$ cat src/rtl/serial_word_rx.sv
// Start/data/stop serial frame receiver with a one-word valid/ready output buffer; word valid one edge after the stop strobe,
// a completed word is dropped (overrun_o) when the buffer is held. Define SERIAL_WORD_RX_PARITY_EN for an even-parity bit.
module serial_word_rx #(
  parameter int WIDTH     = 4,
  parameter bit MSB_FIRST = 1'b0
) (
  input  logic             clk_i,
  input  logic             rst_i,
  input  logic             ser_i,
  input  logic             bit_en_i,
  output logic [WIDTH-1:0] D_par,
  output logic             valid_o,
  input  logic             ready_i,
  output logic             busy_o,
  output logic             overrun_o,
  output logic             frame_err_o,
`ifdef SERIAL_WORD_RX_PARITY_EN
  output logic             parity_err_o,
`endif
  input  logic             clr_err_i
);

  localparam int CW = $clog2(WIDTH + 1);

`ifdef SERIAL_WORD_RX_PARITY_EN
  typedef enum logic [2:0] {IDLE, DATA, PAR, STOP, BRK} state_t;
`else
  typedef enum logic [2:0] {IDLE, DATA, STOP, BRK} state_t;
`endif

  state_t           state;
  logic [WIDTH-1:0] sr;
  logic [WIDTH-1:0] sr_nxt;
  logic [CW-1:0]    cnt;
  logic             complete;
  logic             bad_stop;

  always_comb begin
    sr_nxt   = MSB_FIRST ? {sr[WIDTH-2:0], ser_i} : {ser_i, sr[WIDTH-1:1]};
    complete = (state == STOP) && bit_en_i && ser_i;
    bad_stop = (state == STOP) && bit_en_i && !ser_i;
    busy_o   = (state != IDLE);
  end

  always_ff @(posedge clk_i) begin
    if (rst_i) begin
      state        <= IDLE;
      sr           <= '0;
      cnt          <= '0;
      D_par        <= '0;
      valid_o      <= 1'b0;
      overrun_o    <= 1'b0;
      frame_err_o  <= 1'b0;
`ifdef SERIAL_WORD_RX_PARITY_EN
      parity_err_o <= 1'b0;
`endif
    end else begin
      frame_err_o <= bad_stop;

      // Clears are written first so a same-cycle set below takes priority.
      if (clr_err_i) begin
        overrun_o    <= 1'b0;
`ifdef SERIAL_WORD_RX_PARITY_EN
        parity_err_o <= 1'b0;
`endif
      end

      if (bit_en_i) begin
        case (state)
          IDLE: begin
            if (!ser_i) begin
              state <= DATA;
              cnt   <= '0;
            end
          end
          DATA: begin
            sr  <= sr_nxt;
            cnt <= cnt + 1'b1;
            if (cnt == CW'(WIDTH - 1)) begin
`ifdef SERIAL_WORD_RX_PARITY_EN
              state <= PAR;
`else
              state <= STOP;
`endif
            end
          end
`ifdef SERIAL_WORD_RX_PARITY_EN
          PAR: begin
            if ((^sr) ^ ser_i) parity_err_o <= 1'b1;
            state <= STOP;
          end
`endif
          STOP:    state <= ser_i ? IDLE : BRK;
          // A line held low after a bad stop bit must not look like a new start bit.
          BRK:     if (ser_i) state <= IDLE;
          default: state <= IDLE;
        endcase
      end

      if (complete) begin
        if (!valid_o || ready_i) begin
          D_par   <= sr;
          valid_o <= 1'b1;
        end else begin
          overrun_o <= 1'b1;
        end
      end else if (valid_o && ready_i) begin
        valid_o <= 1'b0;
      end
    end
  end

endmodule

$ cat config.mk
export PLATFORM = asap7
export DESIGN_NAME = serial_word_rx
export DESIGN_NICKNAME = d
export VERILOG_FILES = /design/src/rtl/serial_word_rx.sv
export SDC_FILE = /design/constraint.sdc
export NUM_CORES = 1
export LEC_CHECK = 0
export BUFFER_PORTS_ARGS = -buffer_cell BUFx2_ASAP7_75t_R
export CORE_AREA = 1.2 1.2 6.3 6.5
export CORNER = BC
export CTS_CLUSTER_SIZE = 16
export DETAILED_ROUTE_END_ITERATION = 10
export DIE_AREA = 0 0 7.5 7.7
export GPL_TIMING_DRIVEN = 0
export MAX_ROUTING_LAYER = M5
export PLACE_DENSITY = 0.7
export SETUP_SLACK_MARGIN = 30.0
export SYNTH_ARGS = -nofsm -noshare
export SYNTH_HDL_FRONTEND = slang
export SYNTH_SLANG_ARGS = --single-unit
$ cat constraint.sdc
# times in ps, capacitances in fF
create_clock -name clk_i -period 120 [get_ports clk_i]
set_input_delay 24 -clock clk_i [delete_from_list [all_inputs] [get_ports clk_i]]
set_output_delay 24 -clock clk_i [all_outputs]
set_load 0.5 [all_outputs]
==> impl_metrics.toml, run 1 <==
[routing]
maxUsedRoutingLayer = "M5"
drcViolationCount = 0
drt-pass1-iter-count = 2
via_per_inst = 5.72
m3_routed_wl_um = 109
first_iter_violations = 18
wl_m2_um = 82
final_antenna_net_count = 0
routed_wirelength_um = 213
routedWlPerCell_um = 1.39
routed-via-count = 875
m4WireLength_um = 11

[clocking]
clkLatencyLatePin_ps = 33
clk_pin_slew_worst_paths_ps = 22
cts-hold-fix-buffers = 0
numCtsBuffers = 3
clkSinkCount = 16
ctsLongestPathBuffers = 2
tritoncts = "done"
cts_root_buffer = "BUFx2_ASAP7_75t_R"
cts_htree_levels = 1

[grt]
grt_use_total = 0.0635
global_route_wire_length_before_repair_um = 363
first_global_vias = 872
grt_start_max_net_pins = 11
grt_overflow = 0

[finish]
insertedDiodeCount = 0
multi_input_area_um2 = 6.56
post_route_cells_drive_above_1_share = 0.557
final.fill_count = 127
layout.core_utilization = 0.633
stdcell_area_um2 = 16.3
sequential_cell_area_um2 = 4.69
finish.cell_count_without_fillers = 153
finalNetCount = 122
synthToLayoutAreaGrowth_pct = 34.3

[worst_setup_path]
setup.worst_path.end = "busy_o"
rr_startpoint = "state[1]$_SDFFE_PP0P_"
cp_data_required_time_ps = 96
critPathMaxFanout = 2
cp-start-kind = "register"
worst_setup_path_startpoint = "state[1]$_SDFFE_PP0P_"
crit_path_top_delay_cell = "DFFHQNx1_ASAP7_75t_R"
crit-reg2reg-capture = "valid_o$_SDFFE_PP0P_"
reg2reg_depth = 4
setup.reg_to_reg.worst_slack_ps = -13
setup.worst_path.class = "register to output pin"
end_kind = "output pin"
worstPathCellList = "BUFx6f > NAND2x2 > BUFx3"
worst_path_largest_cell_delay_ps = 44
worstPathArrival_ps = 113

[die]
die-height_um = 7.70
dieArea_um2 = 57.8
initial_utilization = 0.471
placementRows = 19
dieWidth_um = 7.50
design.core.area_um2 = 25.8
floorplan.io_pins = 14

[sta]
worst_clock_skew_ps = 2.18
grt_setup_unrepaired = "yes"
layout_min_cycle_time_ps = 137
post-route-worst-setup-slack_ps = -17.2
finalMaxSlewViolations = 0
max-slew-margin-rel = 0.874
timing.final.hold_violations = 0
finalSetupViolations = 17
max_freq_ghz = 7.29
min_period_over_period = 1.14
timing_worst_slew_pin_value_ps = 40.5

[synth]
synth_cells = 86
mean_cell_area_of_the_mapped_netlist_um2 = 0.141
synth_flop_cell = "DFFHQNx1_ASAP7_75t_R"
ys_warn_count = 1
ys_async_sr_fraction = 0
synth.lib_cells_used.distinct = 27
syn_area_um2 = 12.1
yosysSeqAreaShare = 0.384
ys_ff_latch = 16
synth_nets = 92

[place]
instance_area_after_placement_um2 = 14.4
dp_cells = 137
dpl_worst_slack_ps = -15.2
finalWeightedCongestion = 0.475
numPortBuffers = 13
detailedPlacementHpwl_um = 147

[power_and_ir_drop]
vdd_ir_drop_max_v = 0.00969
p_leak_nw = 10.8
cellPowerDensity_nw_per_um2 = 25100

[hold_path]
hold_path_class = "input port to register"

[outcome]
status = "finished, violations left"
violated_checks = "setup timing"

[flow_run]
max_cap_violation_count = 0
-- critical path, delay by kind of cell, from the launching register on --
kind          cells  cell delay, ps
buf+inv           2              29
flops             1              44
simple gates      1               7
-- kinds of logic after synthesis --
| group | synth area share |
|---|---|
| AO/OA/AOI/OAI | 0.267 |
| buffers and inverters | 0.112 |
| flip-flops | 0.384 |
| AND/OR/NAND/NOR | 0.238 |
-- registers in the layout, indices dropped and copies added (netlist names) --
signal and count:
D_par 4, cnt 3, frame_err_o 1, overrun_o 1, sr 4, state 2, valid_o 1
-- stage by stage --
stage	setup TNS [ps]	hold WS, ps	total power [mW]
2_1_floorplan	-32.4	32.6	0.271
3_3_place_gp	-129	40.0	0.282
3_5_place_dp	-102	39.9	0.283
4_1_cts	-145	6.23	0.406
5_1_grt	-215	5.23	0.422
6_report	-145	6.85	0.409
-- repair_timing --
item	4_1_cts	5_1_grt
resized for setup	17	2
setup endpoints to repair	24	24
setup buffers	7	4
pin swaps	11	3
cloned	1	0
-- report_power, final --
group	switching, mW	total [mW]	internal, mW
Sequential	0.00513	0.213	0.208
Combinational	0.0347	0.0735	0.0387
Clock	0.0679	0.122	0.0539
-- synthesized netlist by cell type, drive strengths merged, types with 3 or more instances --
cell type	instances	share of area
DFFHQN	16	0.38
INV	15	0.059
AND4	6	0.053
OA21	6	0.050
AND2	5	0.036
BUF	5	0.053
AOI211	4	0.058
AOI221	4	0.067
AND5	3	0.043
NAND2	3	0.022
OR2	3	0.022
-- worst min-delay path by stage --
stage	cells past startpoint	endpoint	start
2_1_floorplan	2	overrun_o$_SDFF_PP0_	clr_err_i
3_3_place_gp	1	sr[0]$_SDFFE_PP0P_	sr[0]$_SDFFE_PP0P_
3_5_place_dp	1	sr[0]$_SDFFE_PP0P_	sr[0]$_SDFFE_PP0P_
4_1_cts	3	overrun_o$_SDFF_PP0_	clr_err_i
5_1_grt	3	overrun_o$_SDFF_PP0_	clr_err_i
6_report	3	overrun_o$_SDFF_PP0_	clr_err_i
-- per-layer routing --
layer	vias to the layer above	GRT usage
M3	33	0.0955
M1	364	-
M7	-	-
M5	0	0.0201
M2	464	0.105
M6	0	-
M4	14	0.0162
-- final cells by class --
class	instances	share of cell area
flip-flops and latches	16	0.288
plain buffers	5	0.0429
multi-input cells	50	0.402
repair buffers	25	0.133
well taps	38	0.0679
clock buffers	4	0.0206
inverters	15	0.0456
-- cell usage in the layout, fill, tap and decap left out, types with 4 or more instances in the layout --
cell type	Yosys	layout
AND4x1_ASAP7_75t_R	4	4
AND2x2_ASAP7_75t_R	5	5
BUFx2_ASAP7_75t_R	2	10
DFFHQNx1_ASAP7_75t_R	16	14
OA21x2_ASAP7_75t_R	6	6
INVx1_ASAP7_75t_R	14	13
AOI211x1_ASAP7_75t_R	4	4
BUFx3_ASAP7_75t_R	1	19
AOI221x1_ASAP7_75t_R	4	4
Power figures use the tool's default switching activity.
==> inputs of run 2 (changes only) <==
Settings changed: CELL_PAD_IN_SITES_DETAIL_PLACEMENT from default to 0, CELL_PAD_IN_SITES_GLOBAL_PLACEMENT from default to 1, CORE_AREA 1.2 1.2 6.3 6.5 to 1.2 1.2 6.9 7.1, DIE_AREA 0 0 7.5 7.7 to 0 0 8.1 8.3, PLACE_DENSITY 0.7 to default, PLACE_DENSITY_LB_ADDON from default to 0.1.
==> run 2 against run 1 <==
Effect of this change: the flow still finishes with violations (setup timing); maximum frequency rose by 1.2%; setup slack gained 1.6 ps; die area increased by 16%; largest cell class unchanged.
==> impl_metrics.toml, run 2 (synthesis gave the netlist of run 1 again) <==
[outcome]
status = "finished, violations left"
violated_checks = "setup timing"

[finish]
insertedDiodeCount = 0
final.fill_count = 181
sequential_cell_area_um2 = 4.68
multi_input_area_um2 = 6.39
final_common_cell = "BUFx3_ASAP7_75t_R"
synthToLayoutAreaGrowth_pct = 31.8
layout_common_cells = "BUFx3_ASAP7_75t_R (18), DFFHQNx1_ASAP7_75t_R (15), INVx1_ASAP7_75t_R (13)"
biggestRegsByFlops = "D_par: 4 flops, sr: 4 flops, cnt: 3 flops"
post_route_cells_drive_above_1_share = 0.531
finalNetCount = 120
stdcell_area_um2 = 16.0
finish.cell_count_without_fillers = 155

[routing]
routed-via-count = 851
drcViolationCount = 0
drt-pass1-iter-count = 2
final_antenna_net_count = 0
routedWlPerCell_um = 1.42
via_per_inst = 5.49
routed_wirelength_um = 220
first_iter_violations = 18

[die]
dieWidth_um = 8.10
design.core.area_um2 = 31.8
initial_utilization = 0.381
placementRows = 21
floorplan.io_pins = 14
die-height_um = 8.30
dieArea_um2 = 67.2

[sta]
timing_worst_slew_pin_value_ps = 42.5
grt_setup_unrepaired = "yes"
worst_clock_skew_ps = 2.45
finalMaxSlewViolations = 0
finalSetupViolations = 17
post-route-worst-setup-slack_ps = -15.6
max_freq_ghz = 7.38
min_period_over_period = 1.13
layout_min_cycle_time_ps = 136
timing.final.hold_violations = 0
max-slew-margin-rel = 0.867

[place]
finalWeightedCongestion = 0.451
numPortBuffers = 13
dp_cells = 141
dpl_worst_slack_ps = -17.7
instance_area_after_placement_um2 = 14.5
detailedPlacementHpwl_um = 164

[clocking]
clk_pin_slew_worst_paths_ps = 22
numCtsBuffers = 3
cts_htree_levels = 1
ctsLongestPathBuffers = 2
cts_root_buffer = "BUFx2_ASAP7_75t_R"
clkSinkCount = 16
clkLatencyLatePin_ps = 33
tritoncts = "done"

[power_and_ir_drop]
p_leak_nw = 10.5
vdd_ir_drop_max_v = 0.0127
cellPowerDensity_nw_per_um2 = 25100

[worst_setup_path]
worstPathArrival_ps = 112
setup.worst_path.class = "register to output pin"
cp_data_required_time_ps = 96
cp-start-kind = "register"
end_kind = "output pin"
critPathMaxFanout = 2

[grt]
gr-usage-m3 = 0.0854
global_route_wire_length_before_repair_um = 384
grt_start_max_net_pins = 11
globalRoute.busiestLayer = "M2"
m4_usage = 0.0138
global_route.usage.m2 = 0.100
grt_use_total = 0.0585
first_global_vias = 856
grt_overflow = 0

[hold_path]
hold_path_class = "input port to register"

[flow_run]
max_cap_violation_count = 0
-- run 2: changes by cell type in the layout (fill, tap and decap cells not counted) --
cell and delta:
AND5x1_ASAP7_75t_R +1, AND5x2_ASAP7_75t_R -1, BUFx3_ASAP7_75t_R -1, BUFx6f_ASAP7_75t_R -1, DFFHQNx1_ASAP7_75t_R +1, DFFHQNx2_ASAP7_75t_R -1
-- run 2: area by class of cell --
| type | count | share of cell area |
|---|---|---|
| Timing Repair Buffer | 23 | 0.121 |
| Inverter | 15 | 0.0464 |
| Sequential cell | 16 | 0.292 |
| Multi-Input combinational cell | 50 | 0.399 |
| Tap cell | 42 | 0.0765 |
| Buffer | 5 | 0.0437 |
| Clock buffer | 4 | 0.0209 |
-- run 2: stage by stage --
step,total power [mW],utilization,TNS (ps),hold WS [ps]
after floorplan,0.271,-,-32.4,32.6
final,0.403,0.503,-125,7.32
after global routing,0.414,0.503,-209,6.28
after CTS,0.406,0.502,-133,6.15
after global placement,0.283,0.455,-121,40.4
after detailed placement,0.283,0.455,-130,39.8
-- run 2: final timing paths --
path	from	endpoint	slack [ps]	depth (start not counted)
worst min register to register	sr[0]$_SDFFE_PP0P_	sr[0]$_SDFFE_PP0P_	41	1
worst max-delay path	state[1]$_SDFFE_PP0P_	busy_o	-16	3
worst max register to register	state[1]$_SDFFE_PP0P_	cnt[1]$_SDFFE_PP0P_	-14	4
worst min-delay path	clr_err_i	overrun_o$_SDFF_PP0_	7	3
-- run 2: timing repair --
action,CTS,global route
pin swaps,12,3
gates resized for setup,14,1
hold endpoints to repair,0,0
setup buffers,10,0
gates cloned,0,0
endpoints found under the setup margin,24,24
hold buffers,0,0
-- run 2: power by group --
| group | switching, mW | internal [mW] | leakage [nW] |
|---|---|---|---|
| clock network | 0.0678 | 0.0539 | 0.217 |
| logic | 0.0324 | 0.0350 | 7.61 |
| registers | 0.00520 | 0.208 | 2.67 |
-- run 2: critical path, cell delays in order (launching register included) --
cell	delay (ps)
DFFHQNx1_ASAP7_75t_R	44
BUFx6f_ASAP7_75t_R	17
NAND2x2_ASAP7_75t_R	6
BUFx3_ASAP7_75t_R	12
-- run 2: routing by layer --
layer / part of all wire / wire (µm)
M2: 0.45 / 98
M4: 0.064 / 14
M7: 0 / 0
M6: 0 / 0
M5: 0.041 / 9
M3: 0.45 / 98
==> inputs of run 3 (changes only) <==
Settings changed: CORE_AREA 1.2 1.2 6.9 7.1 to 1.2 1.2 6.7 6.9, CTS_BUF_LIST from default to BUFx2_ASAP7_75t_R BUFx4_ASAP7_75t_R BUFx8_ASAP7_75t_R, DIE_AREA 0 0 8.1 8.3 to 0 0 7.9 8.1.
==> run 3 against run 2 <==
Effect of this change: the flow still finishes with violations (setup timing); via count rose by 2.8%; largest cell class unchanged; critical path depth did not move; highest routed layer unchanged; setup slack improved by 0.18 ps; global-route usage rose by 0.26 points; clock-buffer cell count did not move; final cell count did not move; routed wire length rose by 2.7%; utilization rose by 5.0 points; maximum frequency rose by 0.13%; first-iteration DRC count fell by 44%; final area rose by 1.7%; sequential power barely moved.
==> impl_metrics.toml, run 3 (synthesis gave the netlist of run 1 again) <==
[worst_setup_path]
worst_path_largest_cell_delay_ps = 44
rr_startpoint = "state[1]$_SDFFE_PP0P_"
reg2reg_depth = 4
worstPathArrival_ps = 111
worst_setup_path_startpoint = "state[1]$_SDFFE_PP0P_"
worstPathCellList = "BUFx6f > NAND2x2 > BUFx3"
cp.depth = 3
critPathTopFamily = "flip-flops"
setup.worst_path.class = "register to output pin"
critPathMaxFanout = 2
cp-start-kind = "register"
end_kind = "output pin"
setup.reg_to_reg.worst_slack_ps = -14
crit_path_top_delay_cell = "DFFHQNx1_ASAP7_75t_R"
crit_buf_inv = 2
cp_data_required_time_ps = 96

[sta]
max_freq_ghz = 7.38
worst_clock_skew_ps = 1.41
whs_ps = 7.03
max-slew-margin-rel = 0.865
post-route-worst-setup-slack_ps = -15.4
min_period_over_period = 1.13
finalSetupViolations = 17
timing.final.hold_violations = 0
layout_min_cycle_time_ps = 135
finalMaxSlewViolations = 0
grt_setup_unrepaired = "yes"
timing_worst_slew_pin_value_ps = 43.1

[die]
initial_utilization = 0.412
dieArea_um2 = 64.0
dieWidth_um = 7.90
die-height_um = 8.10
floorplan.io_pins = 14
placementRows = 20
design.core.area_um2 = 29.5

[finish]
layout_common_cells = "BUFx3_ASAP7_75t_R (18), DFFHQNx1_ASAP7_75t_R (15), INVx1_ASAP7_75t_R (13)"
insertedDiodeCount = 0
synthToLayoutAreaGrowth_pct = 34.1
layout.core_utilization = 0.553
final.fill_count = 161
finalNetCount = 122
final_common_cell = "BUFx3_ASAP7_75t_R"
post_route_cells_drive_above_1_share = 0.530
biggestRegsByFlops = "D_par: 4 flops, sr: 4 flops, cnt: 3 flops"

[grt]
global_route_wire_length_before_repair_um = 382
grt_use_total = 0.0611
grt_start_max_net_pins = 11
grt_overflow = 0
first_global_vias = 832

[clocking]
clk_pin_slew_worst_paths_ps = 21
tritoncts = "done"
cts_htree_levels = 1
clkSinkCount = 16
clkLatencyLatePin_ps = 32
numCtsBuffers = 3
cts_root_buffer = "BUFx2_ASAP7_75t_R"
cts-hold-fix-buffers = 0
ctsLongestPathBuffers = 2

[routing]
first_iter_violations = 10
via_per_inst = 5.65
drcViolationCount = 0
routed-via-count = 875
routedWlPerCell_um = 1.46
drt-pass1-iter-count = 2
final_antenna_net_count = 0
routed_wirelength_um = 226

[power_and_ir_drop]
vdd_ir_drop_max_v = 0.0103
p_leak_nw = 11.0
cellPowerDensity_nw_per_um2 = 25900

[outcome]
violated_checks = "setup timing"
status = "finished, violations left"

[place]
finalWeightedCongestion = 0.446
numPortBuffers = 13
detailedPlacementHpwl_um = 159

[flow_run]
max_cap_violation_count = 0

[hold_path]
hold_path_class = "input port to register"
worstHoldStart = "clr_err_i"
whs_path_depth = 3
==> run 3: changes by cell type in the layout (fill, tap and decap cells not counted) <==
cell	before	now
BUFx4f_ASAP7_75t_R	1	0
OR4x1_ASAP7_75t_R	1	2
OR4x2_ASAP7_75t_R	1	0
BUFx6f_ASAP7_75t_R	2	4
BUFx8_ASAP7_75t_R	0	1
==> run 3: area by class of cell <==
cell class | instances | area [µm²] | share of cell area
Buffer | 5 | 0.700 | 0.0430
Multi-Input combinational cell | 50 | 6.37 | 0.391
Tap cell | 40 | 1.17 | 0.0716
Inverter | 15 | 0.744 | 0.0457
Clock buffer | 4 | 0.394 | 0.0242
Sequential cell | 16 | 4.68 | 0.287
Timing Repair Buffer | 25 | 2.23 | 0.137
==> run 3: layer usage <==
metal	wire [µm]	global-route usage	part of all wire	up-vias
M1	-	-	-	364
M4	20	0.0173	0.088	7
M3	104	0.0841	0.46	38
M7	0	-	0	-
M6	0	-	0	0
M2	96	0.118	0.42	466
M5	5	0.0116	0.022	0
==> run 3: path summary, 6_finish.rpt <==
| kind | to |
|---|---|
| worst max-delay path | busy_o |
| worst min-delay path | overrun_o$_SDFF_PP0_ |
| worst min register to register | sr[0]$_SDFFE_PP0P_ |
| worst max register to register | cnt[1]$_SDFFE_PP0P_ |
==> run 3: where the power goes <==
group / switching (mW) / internal [mW] / leakage [nW] / total, mW
registers: 0.00462 / 0.208 / 2.67 / 0.213
clock network: 0.0649 / 0.0712 / 0.283 / 0.136
logic: 0.0341 / 0.0380 / 8.09 / 0.0721
==> run 3: what timing repair did <==
action	4_1_cts	5_1_grt
pin swaps	13	3
endpoints found under the setup margin	24	24
endpoints found under the hold margin	0	0
gates cloned	0	0
setup buffers	11	1
resized for setup	14	0
==> run 3: worst reg2reg max path, stage delays in order, from the launching register on <==
cell and delay, ps:
DFFHQNx1_ASAP7_75t_R 45, BUFx6f_ASAP7_75t_R 16, BUFx3_ASAP7_75t_R 19, AND5x2_ASAP7_75t_R 30, OA31x2_ASAP7_75t_R 19
==> run 3: metrics by stage <==
step	setup TNS [ps]	power, mW	std cells	area (µm²)	worst slack [ps]
global route	-217	0.434	155	16.3	-21.5
CTS	-131	0.424	154	16.2	-16.5
detailed placement	-120	0.283	139	14.4	-16.7
finish	-131	0.421	155	16.3	-15.4
floorplan	-32.4	0.271	86	12.3	-8.81
global placement	-117	0.283	139	14.4	-16.5
